--- src/rtl/hazard_ctrl_if.sv ---
// Pipeline-to-hazard-unit bundle: register tags and stage status in, stall/flush/forward controls out.
interface hazard_ctrl_if;
    logic [4:0]  Rs1_d, Rs2_d;
    logic [4:0]  Rs1_e, Rs2_e, Rd_e;
    logic [1:0]  ResultSrc_e;
    logic [4:0]  Rd_m, Rd_w;
    logic        RegWrite_m, RegWrite_w;
    logic        PCSrc_e;
    logic        cache_miss_m;
    logic        cache_ready;

    logic        en_f, en_d, en_e, en_m;
    logic        flush_d_n, flush_e_n;
    logic [1:0]  ForwardA_e, ForwardB_e;
    logic [15:0] miss_cycles, loaduse_stalls;
    logic        state_o;

    // The pipeline side drives register tags and stage status.
    modport master (
        output Rs1_d, Rs2_d, Rs1_e, Rs2_e, Rd_e, ResultSrc_e,
               Rd_m, Rd_w, RegWrite_m, RegWrite_w, PCSrc_e,
               cache_miss_m, cache_ready,
        input  en_f, en_d, en_e, en_m, flush_d_n, flush_e_n,
               ForwardA_e, ForwardB_e, miss_cycles, loaduse_stalls, state_o
    );

    modport slave (
        input  Rs1_d, Rs2_d, Rs1_e, Rs2_e, Rd_e, ResultSrc_e,
               Rd_m, Rd_w, RegWrite_m, RegWrite_w, PCSrc_e,
               cache_miss_m, cache_ready,
        output en_f, en_d, en_e, en_m, flush_d_n, flush_e_n,
               ForwardA_e, ForwardB_e, miss_cycles, loaduse_stalls, state_o
    );
endinterface

--- src/rtl/hazard_ctrl.sv ---
// Five-stage pipeline hazard unit: cache-miss freeze FSM, load-use bubble, branch flush,
// operand forwarding and saturating stall counters.
module hazard_ctrl (
    input  logic         clk,
    input  logic         rst_n,
    hazard_ctrl_if.slave hz
);
    localparam logic [0:0] ST_RUN       = 1'b0;
    localparam logic [0:0] ST_MISS_WAIT = 1'b1;
    localparam logic [1:0] RES_LOAD     = 2'b01;
    localparam logic [1:0] FWD_RF       = 2'b00;
    localparam logic [1:0] FWD_MEM      = 2'b10;
    localparam logic [1:0] FWD_WB       = 2'b01;
    localparam logic [15:0] CNT_MAX     = 16'hFFFF;

    logic [0:0]  state_q, state_d;
    logic [15:0] miss_cycles_q, loaduse_stalls_q;
    logic        freeze, load_use, bubble;

    function automatic logic [1:0] fwd_sel(input logic [4:0] rs);
        if (hz.RegWrite_m && (hz.Rd_m != 5'd0) && (hz.Rd_m == rs))
            return FWD_MEM;
        else if (hz.RegWrite_w && (hz.Rd_w != 5'd0) && (hz.Rd_w == rs))
            return FWD_WB;
        else
            return FWD_RF;
    endfunction

    // NOTE: every combinational output gets a default before any branch, so no path leaves it unassigned (no latch).
    always_comb begin
        state_d = state_q;
        case (state_q)
            ST_RUN:       if (hz.cache_miss_m) state_d = ST_MISS_WAIT;
            ST_MISS_WAIT: if (hz.cache_ready)  state_d = ST_RUN;
            default:      state_d = ST_RUN;
        endcase
    end

    // The freeze covers the miss-detect cycle and the refill-complete cycle alike.
    assign freeze   = (state_q == ST_MISS_WAIT) || hz.cache_miss_m;
    assign load_use = (hz.ResultSrc_e == RES_LOAD) && (hz.Rd_e != 5'd0) &&
                      ((hz.Rd_e == hz.Rs1_d) || (hz.Rd_e == hz.Rs2_d));
    assign bubble   = rst_n && !freeze && !hz.PCSrc_e && load_use;

    always_comb begin
        hz.en_f       = 1'b1;
        hz.en_d       = 1'b1;
        hz.en_e       = 1'b1;
        hz.en_m       = 1'b1;
        hz.flush_d_n  = 1'b1;
        hz.flush_e_n  = 1'b1;
        hz.ForwardA_e = fwd_sel(hz.Rs1_e);
        hz.ForwardB_e = fwd_sel(hz.Rs2_e);
        if (!rst_n) begin
            // Pipeline registers clear on the same edge as the hazard state.
            hz.flush_d_n  = 1'b0;
            hz.flush_e_n  = 1'b0;
            hz.ForwardA_e = FWD_RF;
            hz.ForwardB_e = FWD_RF;
        end else if (freeze) begin
            hz.en_f = 1'b0;
            hz.en_d = 1'b0;
            hz.en_e = 1'b0;
            hz.en_m = 1'b0;
        end else if (hz.PCSrc_e) begin
            hz.flush_d_n = 1'b0;
            hz.flush_e_n = 1'b0;
        end else if (load_use) begin
            hz.en_f      = 1'b0;
            hz.en_d      = 1'b0;
            hz.flush_e_n = 1'b0;
        end
    end

    // NOTE: sequential state uses non-blocking assignments so every register samples pre-edge values.
    always_ff @(posedge clk) begin
        if (!rst_n) begin
            state_q          <= ST_RUN;
            miss_cycles_q    <= '0;
            loaduse_stalls_q <= '0;
        end else begin
            state_q <= state_d;
            if ((state_q == ST_MISS_WAIT) && (miss_cycles_q != CNT_MAX))
                miss_cycles_q <= miss_cycles_q + 16'd1;
            if (bubble && (loaduse_stalls_q != CNT_MAX))
                loaduse_stalls_q <= loaduse_stalls_q + 16'd1;
        end
    end

    assign hz.miss_cycles    = miss_cycles_q;
    assign hz.loaduse_stalls = loaduse_stalls_q;
    assign hz.state_o        = state_q[0];
endmodule

--- src/flat_wrapper.sv ---
// flat-port wrapper written by rule: the top's interface ports become plain ports
module hazard_ctrl_flat 
  (clk, rst_n, hz_Rs1_d, hz_Rs2_d, hz_Rs1_e, hz_Rs2_e, hz_Rd_e, hz_ResultSrc_e, hz_Rd_m, hz_Rd_w, hz_RegWrite_m, hz_RegWrite_w, hz_PCSrc_e, hz_cache_miss_m, hz_cache_ready, hz_en_f, hz_en_d, hz_en_e, hz_en_m, hz_flush_d_n, hz_flush_e_n, hz_ForwardA_e, hz_ForwardB_e, hz_miss_cycles, hz_loaduse_stalls, hz_state_o);
  hazard_ctrl_if hz_i ();
  input  logic clk;
  input  logic rst_n;
  input wire logic [$bits(hz_i.Rs1_d)-1:0] hz_Rs1_d;
  input wire logic [$bits(hz_i.Rs2_d)-1:0] hz_Rs2_d;
  input wire logic [$bits(hz_i.Rs1_e)-1:0] hz_Rs1_e;
  input wire logic [$bits(hz_i.Rs2_e)-1:0] hz_Rs2_e;
  input wire logic [$bits(hz_i.Rd_e)-1:0] hz_Rd_e;
  input wire logic [$bits(hz_i.ResultSrc_e)-1:0] hz_ResultSrc_e;
  input wire logic [$bits(hz_i.Rd_m)-1:0] hz_Rd_m;
  input wire logic [$bits(hz_i.Rd_w)-1:0] hz_Rd_w;
  input wire logic [$bits(hz_i.RegWrite_m)-1:0] hz_RegWrite_m;
  input wire logic [$bits(hz_i.RegWrite_w)-1:0] hz_RegWrite_w;
  input wire logic [$bits(hz_i.PCSrc_e)-1:0] hz_PCSrc_e;
  input wire logic [$bits(hz_i.cache_miss_m)-1:0] hz_cache_miss_m;
  input wire logic [$bits(hz_i.cache_ready)-1:0] hz_cache_ready;
  output wire logic [$bits(hz_i.en_f)-1:0] hz_en_f;
  output wire logic [$bits(hz_i.en_d)-1:0] hz_en_d;
  output wire logic [$bits(hz_i.en_e)-1:0] hz_en_e;
  output wire logic [$bits(hz_i.en_m)-1:0] hz_en_m;
  output wire logic [$bits(hz_i.flush_d_n)-1:0] hz_flush_d_n;
  output wire logic [$bits(hz_i.flush_e_n)-1:0] hz_flush_e_n;
  output wire logic [$bits(hz_i.ForwardA_e)-1:0] hz_ForwardA_e;
  output wire logic [$bits(hz_i.ForwardB_e)-1:0] hz_ForwardB_e;
  output wire logic [$bits(hz_i.miss_cycles)-1:0] hz_miss_cycles;
  output wire logic [$bits(hz_i.loaduse_stalls)-1:0] hz_loaduse_stalls;
  output wire logic [$bits(hz_i.state_o)-1:0] hz_state_o;
  assign hz_i.Rs1_d = hz_Rs1_d;
  assign hz_i.Rs2_d = hz_Rs2_d;
  assign hz_i.Rs1_e = hz_Rs1_e;
  assign hz_i.Rs2_e = hz_Rs2_e;
  assign hz_i.Rd_e = hz_Rd_e;
  assign hz_i.ResultSrc_e = hz_ResultSrc_e;
  assign hz_i.Rd_m = hz_Rd_m;
  assign hz_i.Rd_w = hz_Rd_w;
  assign hz_i.RegWrite_m = hz_RegWrite_m;
  assign hz_i.RegWrite_w = hz_RegWrite_w;
  assign hz_i.PCSrc_e = hz_PCSrc_e;
  assign hz_i.cache_miss_m = hz_cache_miss_m;
  assign hz_i.cache_ready = hz_cache_ready;
  assign hz_en_f = hz_i.en_f;
  assign hz_en_d = hz_i.en_d;
  assign hz_en_e = hz_i.en_e;
  assign hz_en_m = hz_i.en_m;
  assign hz_flush_d_n = hz_i.flush_d_n;
  assign hz_flush_e_n = hz_i.flush_e_n;
  assign hz_ForwardA_e = hz_i.ForwardA_e;
  assign hz_ForwardB_e = hz_i.ForwardB_e;
  assign hz_miss_cycles = hz_i.miss_cycles;
  assign hz_loaduse_stalls = hz_i.loaduse_stalls;
  assign hz_state_o = hz_i.state_o;
  hazard_ctrl u_core (.clk(clk), .rst_n(rst_n), .hz(hz_i));
endmodule
--- config.mk ---
export PLATFORM = ihp-sg13g2
export DESIGN_NAME = hazard_ctrl_flat
export DESIGN_NICKNAME = d
export VERILOG_FILES = /design/src/rtl/hazard_ctrl_if.sv /design/src/rtl/hazard_ctrl.sv /design/src/flat_wrapper.sv
export SDC_FILE = /design/constraint.sdc
export NUM_CORES = 1
export LEC_CHECK = 0
export BUFFER_PORTS_ARGS = -buffer_cell sg13g2_buf_4
export CAP_MARGIN = 20
export CELL_PAD_IN_SITES_DETAIL_PLACEMENT = 1
export CELL_PAD_IN_SITES_GLOBAL_PLACEMENT = 1
export CORE_MARGIN = 20
export CORE_UTILIZATION = 39
export CTS_CLUSTER_DIAMETER = 150
export DETAILED_ROUTE_END_ITERATION = 6
export MAX_ROUTING_LAYER = Metal4
export PLACE_DENSITY_LB_ADDON = 0.1
export SLEW_MARGIN = 10
export SYNTH_ARGS = -nofsm -noshare
export SYNTH_HDL_FRONTEND = slang
export SYNTH_SLANG_ARGS = --single-unit
--- constraint.sdc ---
create_clock -name clk -period 1.5 [get_ports clk]
set_clock_uncertainty 0.15 [all_clocks]
set_input_delay 0.075 -clock clk [delete_from_list [all_inputs] [get_ports clk]]
set_output_delay 0.075 -clock clk [all_outputs]
set_load 0.01 [all_outputs]
* Yosys cells after proc, flatten, opt, wreduce, memory -nomap -nowiden
Cells that the tools add are included.
** Word-level totals
- Bits in registers :: 33
- Bits of input ports :: 44
** Cells by class
- Add/sub/neg operators :: 2
- Eq/ne operators :: 9
- Multiplexer cells :: 21
- Bitwise logic cells :: 1
- Reduce and logical (&&, ||, !) cells :: 20
** Operators with widths (number)
- adder 16 x 1 -> 16 bit (second input constant) :: 2
- != test 16 bit (second input constant) :: 2
- == test 5 bit :: 6
- 2-to-1 mux 1 bit :: 16
- nonzero test 5 bit :: 3
- logical AND 1 bit :: 13
- 2-to-1 mux 2 bit :: 4
- == test 2 x 1 -> 1 bit (second input constant) :: 1
- logical NOT 1 bit :: 2
- logical OR 1 bit :: 2
- case mux 1 bit (2 select lines) :: 1
- inverter 1 bit :: 1

* Logic depth before layout (Yosys ltp)
Gate-level depths: netlist of run 1.
- Depth in word-level cells :: 7
- Depth in mapped cells :: 6
- Gate-level depth less buffers :: 6

* Worst setup path before layout of run 1
OpenSTA, ideal clock, no wires.
- Path kind :: register -> register
- From :: register u_core.state_q (netlist: u_core.hz.state_o)
- To :: register u_core.loaduse_stalls_q[6] (netlist: u_core.hz.loaduse_stalls[6])
- Arrival time :: 1090 ps
- Required time :: 1228 ps
- Slack :: 138 ps
- Cell stages (with the launch flop) :: 6
- Buffers on the path :: 0
- Clock period less this slack :: 1362 ps
- Path through :: dfrbpq_1 > or2_2 > nor4_2 > nor2b_2 > and4_1 > mux2_1
** Between the ends
- Cells in the longest elaborated chain, start to end :: 6
** Ends and longest elaborated chain
- from (decl) :: RTL line hazard_ctrl.sv:16 : logic [0:0] state_q, state_d;
- from (signal assigned) :: RTL line hazard_ctrl.sv:82 : state_q <= state_d;
- logical OR 1 bit :: RTL line hazard_ctrl.sv:40 : assign freeze = (state_q == ST_MISS_WAIT) || hz.cache_miss_m;
- logical NOT 1 bit :: RTL line hazard_ctrl.sv:43 : assign bubble = rst_n && !freeze && !hz.PCSrc_e && load_use;
- logical AND 1 bit (3 in series) :: RTL line hazard_ctrl.sv:43
- logical AND 1 bit :: RTL line hazard_ctrl.sv:85 : if (bubble && (loaduse_stalls_q != CNT_MAX))
- to (signal assigned) :: RTL line hazard_ctrl.sv:86 : loaduse_stalls_q <= loaduse_stalls_q + 16'd1;
- to (decl) :: RTL line hazard_ctrl.sv:17 : logic [15:0] miss_cycles_q, loaduse_stalls_q;
No other way between the ends.
A chain may end at the register's enable or synchronous reset.

* Worst setup path after layout of run 1
- From :: input port hz_PCSrc_e
- To :: register u_core.loaduse_stalls_q[9] (netlist: u_core.hz.loaduse_stalls[9])
** Between the ends
- Cells in the longest elaborated chain, start to end :: 4
** Ends and longest elaborated chain
- from (decl) :: RTL line flat_wrapper.sv:17 : input wire logic [$bits(hz_i.PCSrc_e)-1:0] hz_PCSrc_e;
- logical NOT 1 bit :: RTL line hazard_ctrl.sv:43
- logical AND 1 bit (2 in series) :: RTL line hazard_ctrl.sv:43
- logical AND 1 bit :: RTL line hazard_ctrl.sv:85
No other way between the ends.

==> Flow_metrics.wiki, run 1 <==
{| class="wikitable"
! Metric !! Value
|-
| Relative slew slack || 0.8991
|-
| Final critical-path setup slack || 0.01224 ns
|-
| Pin slew with the least headroom to its limit || 0.2529 ns
|-
| Dpl cells || 370
|-
| Overflow left after global routing || 0
|-
| Clock insertion delay at the later pin of the skew report || 0.22 ns
|-
| Total area of multi-input combinational cells || 2136 sq um
|-
| Layout Cell Area excl Fill || 5692 sq um
|-
| Kind of end point of the critical path || flip-flop
|-
| Share of the cycle needed by the critical path after routing || 0.9918
|-
| Initial core utilization || 0.4120
|-
| Final hold violations || 0
|-
| Clock tree from TritonCTS || built
|-
| Syn avg cell area || 16.11 sq um
|-
| Detailed-router iteration count before antenna repair || 4
|-
| Metal2 usage in global routing || 0.1743
|-
| Area of the core || 9344 sq um
|-
| Overall Global Routing Usage || 0.09861
|-
| Via count || 2,024
|-
| Number of buffers inserted during clock tree synthesis || 9
|-
| Cell taking the most area after synthesis || dfrbpq_1
|-
| Ratio of total power to cell area || 326.8 nW/um^2
|-
| TritonCTS sink count || 33
|-
| Total of warnings raised by yosys || 1
|-
| Die Y-Extent || 139.4 microns
|-
| Count of cell types in the netlist || 31
|-
| Minimum clock period || 1.488 ns
|-
| Fraction of layout instances using a drive strength above 1 || 0.2810
|-
| DPL Wire Length || 8228 microns
|-
| DR vias/cell || 5.124
|-
| Wire per inst || 24.75 microns
|-
| Initial antenna violation count || 0
|-
| Number of antenna diodes || 0
|-
| Antenna violation net count after detailed routing || 0
|-
| Drt total wl || 9775 microns
|-
| Number of global-route vias before repair || 2,246
|-
| Dominant cells by area after synthesis || dfrbpq_1, xor2_1, nor2_1
|-
| Filler cell count || 647
|-
| Synthesized cell area || 3850 sq um
|-
| Share of the yosys chip area belonging to registers || 0.4199
|-
| Cell count after synthesis || 239
|-
| Worst Setup Start Kind || primary input
|-
| Number of max-fanout violations in the final report || 0
|-
| #FFs+latches synth || 33
|-
| Placer Congestion || 0.7187
|-
| Worst hold-check slack || 0.04799 ns
|-
| Result of the run || finished, final reports clean
|-
| Number of DRC violations after detailed routing || 0
|-
| Number of ports placed on the die boundary || 87
|-
| Number of DRC markers after the initial detailed-route iteration || 114
|-
| Count of buffers from port buffering || 86
|-
| Max H-tree Level || 3
|-
| Cell Count, Final, Fillers Out || 395
|-
| Worst slack after detailed placement || 0.03650 ns
|-
| Required time reported for the critical path endpoint || 1.46 ns
|-
| Share of the synthesized area in the top cell type || 0.4199
|-
| Max rail drop VDD || 0.002549 V
|-
| Die extent in x || 139.4 microns
|-
| Area enclosed by the die boundary || 19,420 sq um
|-
| Unrepaired setup endpoints after global routing || true
|-
| Highest fanout seen on the critical path || 4
|-
| Sequential cell area || 1617 sq um
|-
| CTS clk-pin slew, worst paths || 0.04 ns
|-
| Metal3 track utilization from global routing || 0.1159
|-
| Critical setup path kind || primary input to flip-flop
|-
| Net count reported at finish || 434
|-
| Root cell of the clock tree || buf_4
|-
| Row cnt || 25
|-
| Crit path DAT || 1.45 ns
|-
| Buffers from clock root to sink, at most || 2
|-
| Max-Cap Viols || 0
|-
| Cell leakage power || 227.5 nW
|-
| Tap cells || 0
|-
| First-pass GRT wire length || 15,080 microns
|-
| Pin count of the biggest net entering global routing || 9
|-
| Setup Viol. Count Final || 0
|-
| Kind of path behind the tightest hold check || primary input to flip-flop
|-
| Most frequent cells in the layout || buf_4, dfrbpq_1, tiehi
|-
| Max-slew violation total from the final report || 0
|-
| Maximum operating frequency || 672.2 MHz
|-
| Total placed instance area || 5411 sq um
|-
| Most common cell after layout, fill and taps aside || buf_4
|-
| Signed area change from the synthesized netlist to the final layout || 47.83%
|-
| GRT Max-Usage Layer || Metal2
|-
| Metal4 track demand over resource in global routing || 0
|}
[critical path, stage by stage]
cell	delay, ns
dlygate4sd3_1	0.37
buf_4	0.08
nand2b_2	0.13
nor4_2	0.25
nor2b_2	0.20
and4_1	0.19
mux2_1	0.16
[through the flow]
stage	utilization	TNS (ns)	total power, W
floorplan	-	0	0.001298
global route	0.6091	-0.1623	0.001931
finish	0.6091	0	0.001860
global placement	0.5790	0	0.001411
CTS	0.6006	0	0.001880
detailed placement	0.5790	0	0.001415
[power by group]
| group | switching, W | total (W) | internal (W) |
|---|---|---|---|
| logic | 0.0000903 | 0.000207 | 0.000117 |
| clock network | 0.000222 | 0.000455 | 0.000234 |
| registers | 0.00000283 | 0.00120 | 0.00119 |
[kinds of logic (layout without fill, tap and decap cells)]
kind of cell | Yosys count | in the layout | synth area share
other cells | 1 | 33 | 0.001885
flops | 33 | 33 | 0.4199
xor+xnor | 43 | 43 | 0.1621
buf+inv | 15 | 139 | 0.02875
compound gates | 25 | 25 | 0.05937
simple gates | 116 | 116 | 0.2997
mux | 6 | 6 | 0.02828
[timing repair]
item | 4_1_cts | 5_1_grt
endpoints found under the setup margin | 0 | 17
setup buffers | 0 | 7
endpoints found under the hold margin | 3 | 0
hold buffers | 2 | 0
gates resized for setup | 0 | 3
[state kept, by name, indices dropped and copies added (netlist names)]
| signal | flops |
|---|---|
| u_core.hz.loaduse_stalls | 16 |
| u_core.hz.miss_cycles | 16 |
| u_core.hz.state_o | 1 |
[layout make-up]
type	count	share of cell area
Clock buffer	9	0.02295
Tie cell	33	0.04208
Clock inverter	7	0.006694
Timing Repair Buffer	114	0.2601
Sequential cell	33	0.2840
Inverter	9	0.008926
Multi-Input combinational cell	190	0.3752
[metal layers]
| metal | share of wire | wire length [microns] |
|---|---|---|
| Metal2 | 0.53 | 5213 |
| Metal3 | 0.46 | 4481 |
| Metal4 | 0.0082 | 80 |
| Metal5 | 0 | 0 |
[worst paths after layout]
path                                                        startpoint                                        to  slack, ns  cells after the start
worst max-delay path                                        hz_PCSrc_e  u_core.hz.loaduse_stalls[9]$_SDFFE_PN0P_       0.01                      7
worst min-delay path                                             rst_n  u_core.hz.loaduse_stalls[5]$_SDFFE_PN0P_       0.05                      3
worst max register to register            u_core.hz.state_o$_SDFF_PN0_  u_core.hz.loaduse_stalls[9]$_SDFFE_PN0P_       0.06                      5
worst min register to register  u_core.hz.miss_cycles[15]$_SDFFE_PN0P_    u_core.hz.miss_cycles[15]$_SDFFE_PN0P_       0.17                      2
[cell usage after synthesis, drive strengths merged]
cell type and count:
dfrbpq 33, xor2 29, nor2 28, nand3 17, and2 16, xnor2 14, a21oi 12, o21ai 12
inv 9, nor3 9, nor4 9, nand4 8, nand2 7, and4 6, buf 6, mux2 6
or4 4, nand2b 3, nand3b 3, or3 3, nor2b 2, a22oi 1, or2 1, tiehi 1
No activity file was read; power rests on OpenSTA's default activity.
==> run 2: changes to the inputs <==
--- a/config.mk
+++ b/config.mk
@@ -10,11 +10,13 @@
 export CELL_PAD_IN_SITES_DETAIL_PLACEMENT = 1
 export CELL_PAD_IN_SITES_GLOBAL_PLACEMENT = 1
 export CORE_MARGIN = 20
-export CORE_UTILIZATION = 39
+export CORE_UTILIZATION = 40
+export CTS_BUF_LIST = sg13g2_buf_2 sg13g2_buf_4 sg13g2_buf_8
 export CTS_CLUSTER_DIAMETER = 150
 export DETAILED_ROUTE_END_ITERATION = 6
 export MAX_ROUTING_LAYER = Metal4
 export PLACE_DENSITY_LB_ADDON = 0.1
+export RECOVER_POWER = 50
 export SLEW_MARGIN = 10
 export SYNTH_ARGS = -nofsm -noshare
 export SYNTH_HDL_FRONTEND = slang
==> Flow_metrics.wiki, run 2 (same netlist as run 1, synthesis figures left out) <==
{| class="wikitable"
! Metric !! Value
|-
| Most frequent cells in the layout || buf_4, dfrbpq_1, tiehi
|-
| Uppermost layer routed || Metal4
|-
| Placer Congestion || 0.7065 (-1.7%)
|-
| Relative slew slack || 0.8918 (-0.007300)
|-
| Cell Chain, Critical Path || dlygate4sd3_1 -> buf_4 -> nand2b_2 -> nor4_2 -> nor2b_2 -> and4_1 -> mux2_1
|-
| Max H-tree Level || 3 (unchanged)
|-
| Area of the core || 9253 sq um (-0.97%)
|-
| CTS clk-pin slew, worst paths || 0.04 ns (about the same)
|-
| First-pass GRT wire length || 14,710 microns (-2.5%)
|-
| Wire per inst || 23.91 microns (-3.4%)
|-
| Final hold violations || 0 (unchanged)
|-
| Delay of the slowest cell on the worst path || 0.36 ns (about the same)
|-
| Row cnt || 25 (unchanged)
|-
| Beginning of the critical path || hz_PCSrc_e
|-
| Result of the run || finished, final reports clean
|-
| Worst hold endpoint || u_core.hz.miss_cycles[14]$_SDFFE_PN0P_
|-
| Drt total wl || 9397 microns (-3.9%)
|-
| Clock tree from TritonCTS || built
|-
| Unrepaired setup endpoints after global routing || true
|-
| Number of DRC markers after the initial detailed-route iteration || 56 (-51%)
|-
| Initial core utilization || 0.4161 (+0.004040)
|-
| Number of antenna diodes || 0 (unchanged)
|-
| Root cell of the clock tree || buf_4
|-
| Worst slack after detailed placement || 0.02912 ns (-0.007383 ns)
|-
| Initial antenna violation count || 0 (unchanged)
|-
| Net count reported at finish || 432 (-0.46%)
|-
| Fraction of layout instances using a drive strength above 1 || 0.2214 (-0.05964)
|-
| Slowest cell on crit path || dlygate4sd3_1
|-
| Number of ports placed on the die boundary || 87 (unchanged)
|-
| Kind of path behind the tightest hold check || primary input to flip-flop
|-
| Via count || 2,002 (-1.1%)
|-
| Die extent in x || 138.1 microns (-0.90%)
|-
| DR vias/cell || 5.094 (-0.58%)
|-
| Ratio of total power to cell area || 332.2 nW/um^2 (+1.6%)
|-
| Number of DRC violations after detailed routing || 0 (unchanged)
|-
| Max-Cap Viols || 0 (unchanged)
|-
| Number of global-route vias before repair || 2,271 (+1.1%)
|-
| Minimum clock period || 1.447 ns (-0.04117 ns)
|-
| Clock insertion delay at the later pin of the skew report || 0.22 ns (about the same)
|-
| Capture point of the worst reg-to-reg path || u_core.hz.loaduse_stalls[13]$_SDFFE_PN0P_
|-
| Pin count of the biggest net entering global routing || 9 (unchanged)
|-
| TritonCTS sink count || 33 (unchanged)
|-
| Cell Count, Final, Fillers Out || 393 (-0.51%)
|-
| Register-to-register setup slack || 0.08 ns (+0.02 ns)
|-
| Maximum operating frequency || 691.3 MHz (+2.8%)
|-
| Required time reported for the critical path endpoint || 1.45 ns (about the same)
|-
| Cell leakage power || 218.9 nW (-3.8%)
|-
| Final critical-path setup slack || 0.05341 ns (+0.04117 ns)
|-
| Amount of wire on Metal3 after detailed routing || 4273 microns (-4.6%)
|-
| Number of buffers inserted during clock tree synthesis || 9 (unchanged)
|-
| Number of cell instances on the worst register-to-register path || 7 (+2)
|-
| Count of buffers from port buffering || 86 (unchanged)
|-
| Number of max-fanout violations in the final report || 0 (unchanged)
|-
| Filler cell count || 646 (-0.15%)
|-
| Reg-to-Reg Start || u_core.hz.loaduse_stalls[2]$_SDFFE_PN0P_
|-
| Max rail drop VDD || 0.004797 V (+88%)
|-
| Antenna violation net count after detailed routing || 0 (unchanged)
|-
| Critical setup path kind || primary input to flip-flop
|-
| Max-slew violation total from the final report || 0 (unchanged)
|-
| Number of cells on the worst hold path || 4 (+1)
|-
| Setup total negative slack || 0 ns (unchanged)
|-
| Highest fanout seen on the critical path || 5 (+1)
|-
| Dpl cells || 370 (unchanged)
|-
| Setup Viol. Count Final || 0 (unchanged)
|-
| Pin slew with the least headroom to its limit || 0.2713 ns (+0.01831 ns)
|-
| Tap cells || 0 (unchanged)
|-
| Die Y-Extent || 138.1 microns (-0.90%)
|-
| Overall Global Routing Usage || 0.09441 (-0.004209)
|-
| Buffers from clock root to sink, at most || 2 (unchanged)
|-
| Sum of internal, switching and leakage power || 0.001866 W (+0.32%)
|-
| Post-route Metal2 wirelength || 5100 microns (-2.2%)
|-
| Detailed-router iteration count before antenna repair || 4 (unchanged)
|-
| Most common cell after layout, fill and taps aside || buf_4
|-
| Share of the cycle needed by the critical path after routing || 0.9644 (-0.02745)
|-
| Kind of end point of the critical path || flip-flop
|-
| Crit path DAT || 1.40 ns (-0.05 ns)
|-
| Total length of routed Metal4 wires || 23 microns (-71%)
|-
| Signed area change from the synthesized netlist to the final layout || 45.90%
|-
| Overflow left after global routing || 0 (unchanged)
|-
| Area enclosed by the die boundary || 19,070 sq um (-1.8%)
|-
| Worst Setup Start Kind || primary input
|-
| Start point of the worst min-delay path || rst_n
|-
| DPL Wire Length || 7890 microns (-4.1%)
|}
-- run 2: changes by cell type in the layout (fill, tap and decap cells not counted) --
| cell | previous run | this run |
|---|---|---|
| and4_2 | 2 | 1 |
| dlygate4sd3_1 | 2 | 3 |
| and4_1 | 4 | 5 |
| buf_2 | 2 | 1 |
| buf_1 | 23 | 30 |
| dlygate4sd2_1 | 0 | 13 |
| buf_4 | 96 | 74 |
-- run 2: power by group --
part / internal (W) / switching, W
logic: 0.000119 / 0.0000903
clock network: 0.000234 / 0.000225
registers: 0.00119 / 0.00000294
-- run 2: final cells by class --
cell class	count	area (sq um)	share of cell area
sequential	33	1617	0.2878
timing repair buffer	112	1408	0.2506
multi-input combinational	190	2134	0.3798
inverter	9	50.80	0.009044
tie	33	239.5	0.04264
clock buffer	9	130.6	0.02326
clock inverter	7	38.10	0.006783
-- run 2: through the flow --
stage	area (sq um)	hold slack (ns)	utilization
6_report	5617	0.04661	0.6071
5_1_grt	5617	0.06359	0.6071
4_1_cts	5641	0.04633	0.6096
3_5_place_dp	5423	0.08280	0.5861
3_3_place_gp	5423	0.08204	0.5861
2_1_floorplan	4082	-0.00008622	-
-- run 2: critical path, delay by kind of cell --
family	cells	cell delay [ns]
simple gates	4	0.72
mux	1	0.16
buf+inv	2	0.44
-- run 2: layer usage --
layer	track usage	vias to the layer above
Metal1	-	1127
Metal2	0.1681	869
Metal3	0.1100	6
Metal4	0	0
Metal5	-	-
-- run 2: worst max-delay path by stage --
stage | endpoint
after floorplan | u_core.hz.loaduse_stalls[6]$_SDFFE_PN0P_
after global placement | u_core.hz.loaduse_stalls[13]$_SDFFE_PN0P_
after detailed placement | u_core.hz.loaduse_stalls[13]$_SDFFE_PN0P_
after CTS | u_core.hz.loaduse_stalls[13]$_SDFFE_PN0P_
after global routing | u_core.hz.miss_cycles[14]$_SDFFE_PN0P_
final | u_core.hz.loaduse_stalls[6]$_SDFFE_PN0P_
-- run 2: timing repair --
item                                   in CTS  in global routing
hold buffers                                3                  0
setup endpoints to repair                   0                  8
endpoints found under the hold margin       4                  0
setup buffers                               0                  4
resized for setup                           0                  2
==> run 3: changes to the inputs <==
--- a/config.mk
+++ b/config.mk
@@ -12,10 +12,10 @@
 export CORE_MARGIN = 20
 export CORE_UTILIZATION = 40
 export CTS_BUF_LIST = sg13g2_buf_2 sg13g2_buf_4 sg13g2_buf_8
-export CTS_CLUSTER_DIAMETER = 150
+export CTS_CLUSTER_DIAMETER = 100
 export DETAILED_ROUTE_END_ITERATION = 6
 export MAX_ROUTING_LAYER = Metal4
-export PLACE_DENSITY_LB_ADDON = 0.1
+export PLACE_DENSITY_LB_ADDON = 0.12
 export RECOVER_POWER = 50
 export SLEW_MARGIN = 10
 export SYNTH_ARGS = -nofsm -noshare
==> Flow_metrics.wiki, run 3 (same netlist as run 1, synthesis figures left out) <==
{| class="wikitable"
! Metric !! Value
|-
| Total length of routed Metal4 wires || 112 microns (+390%)
|-
| End-of-flow core utilization || 0.6094 (+0.002353)
|-
| Most frequent cells in the layout || buf_4, buf_1, tiehi
|-
| Root cell of the clock tree || buf_4
|-
| Sequential share of power || 0.641 (about the same)
|-
| Number of buffers inserted during clock tree synthesis || 9 (unchanged)
|-
| Delay of the slowest cell on the worst path || 0.35 ns (about the same)
|-
| Critical setup path kind || primary input to flip-flop
|-
| Row cnt || 25 (unchanged)
|-
| Unrepaired setup endpoints after global routing || true
|-
| Fraction of layout instances using a drive strength above 1 || 0.2286 (+0.007269)
|-
| Worst hold-check slack || 0.07288 ns (+0.02628 ns)
|-
| Signed area change from the synthesized netlist to the final layout || 46.47%
|-
| First-pass GRT wire length || 15,100 microns (+2.6%)
|-
| Dpl cells || 373 (+0.81%)
|-
| Filler cell count || 646 (unchanged)
|-
| Die Y-Extent || 138.1 microns (unchanged)
|-
| Area of the core || 9253 sq um (unchanged)
|-
| Total placed instance area || 5432 sq um (+0.17%)
|-
| Total area of multi-input combinational cells || 2116 sq um (-0.85%)
|-
| Max-slew violation total from the final report || 0 (unchanged)
|-
| Result of the run || finished, final reports clean
|-
| Overall Global Routing Usage || 0.09856 (+0.004152)
|-
| Ratio of total power to cell area || 331.4 nW/um^2 (-0.21%)
|-
| Final hold violations || 0 (unchanged)
|-
| Pin count of the biggest net entering global routing || 9 (unchanged)
|-
| Worst Setup Start Kind || primary input
|-
| Clock tree from TritonCTS || built
|-
| Tap cells || 0 (unchanged)
|-
| Share of the cycle needed by the critical path after routing || 0.9624 (-0.002018)
|-
| Via count || 2,071 (+3.4%)
|-
| Sequential cell area || 1618 sq um (+0.11%)
|-
| Layout Cell Area excl Fill || 5639 sq um (+0.39%)
|-
| Max rail drop VDD || 0.002747 V (-43%)
|-
| Combinational group share of total power || 0.111 (about the same)
|-
| Count of buffers from port buffering || 86 (unchanged)
|-
| Setup Viol. Count Final || 0 (unchanged)
|-
| Relative slew slack || 0.8854 (-0.006441)
|-
| Max H-tree Level || 3 (unchanged)
|-
| Clock insertion delay at the later pin of the skew report || 0.23 ns (about the same)
|-
| Relative contribution of the clock network to total power || 0.248 (+0.002)
|-
| Overflow left after global routing || 0 (unchanged)
|-
| Kind of end point of the critical path || flip-flop
|-
| Buffers from clock root to sink, at most || 2 (unchanged)
|-
| Die extent in x || 138.1 microns (unchanged)
|-
| Area enclosed by the die boundary || 19,070 sq um (unchanged)
|-
| DR vias/cell || 5.204 (+2.1%)
|-
| Number of global-route vias before repair || 2,228 (-1.9%)
|-
| TritonCTS sink count || 33 (unchanged)
|-
| Net count reported at finish || 437 (+1.2%)
|-
| Initial core utilization || 0.4161 (unchanged)
|-
| Most common cell after layout, fill and taps aside || buf_4
|-
| Kind of path behind the tightest hold check || primary input to flip-flop
|-
| CTS clk-pin slew, worst paths || 0.05 ns (about the same)
|-
| Slowest cell on crit path || dlygate4sd3_1
|-
| Placer Congestion || 0.7225 (+2.3%)
|-
| Maximum operating frequency || 692.7 MHz (+0.21%)
|-
| Post-route Metal2 wirelength || 5221 microns (+2.4%)
|-
| Required time reported for the critical path endpoint || 1.47 ns (+0.02 ns)
|-
| Number of ports placed on the die boundary || 87 (unchanged)
|-
| Cell Chain, Critical Path || dlygate4sd3_1 -> buf_4 -> nand2b_2 -> nor4_2 -> nor2b_2 -> and4_1 -> mux2_1
|-
| Wire per inst || 24.64 microns (+3.0%)
|-
| Antenna violation net count after detailed routing || 0 (unchanged)
|-
| Max-Cap Viols || 0 (unchanged)
|-
| Pin slew with the least headroom to its limit || 0.2874 ns (+0.01615 ns)
|-
| Switching power share of the total || 0.1730 (+0.002362)
|-
| Number of DRC markers after the initial detailed-route iteration || 89 (+59%)
|-
| Crit path DAT || 1.41 ns (about the same)
|-
| Cell Count, Final, Fillers Out || 398 (+1.3%)
|-
| Number of antenna diodes || 0 (unchanged)
|-
| Initial antenna violation count || 0 (unchanged)
|-
| Minimum clock period || 1.444 ns (-0.003027 ns)
|-
| Detailed-router iteration count before antenna repair || 4 (unchanged)
|-
| Cell leakage power || 217.2 nW (-0.80%)
|-
| Drt total wl || 9805 microns (+4.3%)
|-
| Number of DRC violations after detailed routing || 0 (unchanged)
|-
| Int Power || 0.001546 W (-0.11%)
|-
| Number of max-fanout violations in the final report || 0 (unchanged)
|-
| DPL Wire Length || 8174 microns (+3.6%)
|-
| Amount of wire on Metal3 after detailed routing || 4471 microns (+4.6%)
|-
| Power dissipated by switching net loads || 0.0003233 W (+1.6%)
|-
| Highest fanout seen on the critical path || 7 (+2)
|}
-- run 3: per-layer routing --
layer   vias to the layer above  share of wire  track usage
Metal5                        -              0            -
Metal4                        0          0.011            0
Metal3                       22           0.46       0.1123
Metal2                      912           0.53       0.1788
Metal1                     1137              -            -
-- run 3: final cells by class --
cell class,count,area share
tie,33,0.04247
inverter,9,0.009009
clock inverter,7,0.006757
multi-input combinational,190,0.3752
clock buffer,9,0.02317
timing repair buffer,117,0.2564
sequential,33,0.2870
-- run 3: what timing repair did --
action	CTS	global route
hold buffers	3	0
pin swaps	0	2
setup endpoints to repair	1	18
gates resized for setup	0	3
hold endpoints to repair	6	0
setup buffers	1	5
-- run 3: worst max-delay path, delay by kind of cell --
| family | cells | cell delay, ns |
|---|---|---|
| buffers and inverters | 2 | 0.46 |
| multiplexers | 1 | 0.16 |
| AND/OR/NAND/NOR | 4 | 0.72 |
-- run 3: power groups by stage --
stage                     clock [W]  sequential, W  combinational (W)
after floorplan                   0        0.00121          0.0000850
after global placement            0        0.00121           0.000199
after detailed placement          0        0.00121           0.000203
after CTS                  0.000473        0.00120           0.000209
after global routing       0.000507        0.00120           0.000227
final                      0.000463        0.00120           0.000208
-- run 3: through the flow --
step | total power (W) | worst slack, ns | setup TNS (ns)
global route | 0.001931 | -0.06237 | -0.3649
floorplan | 0.001298 | 0.1379 | 0
global placement | 0.001411 | 0.07327 | 0
detailed placement | 0.001416 | 0.02398 | 0
finish | 0.001869 | 0.05644 | 0
CTS | 0.001879 | 0.02588 | 0
-- run 3: path summary, 6_finish.rpt --
check	slack, ns	startpoint	cells past startpoint	endpoint
max	0.06	rst_n	7	u_core.hz.loaduse_stalls[9]$_SDFFE_PN0P_
min	0.07	hz_cache_miss_m	5	u_core.hz.loaduse_stalls[15]$_SDFFE_PN0P_
max reg2reg	0.07	u_core.hz.miss_cycles[1]$_SDFFE_PN0P_	6	u_core.hz.miss_cycles[12]$_SDFFE_PN0P_
min reg2reg	0.18	u_core.hz.miss_cycles[6]$_SDFFE_PN0P_	2	u_core.hz.miss_cycles[6]$_SDFFE_PN0P_
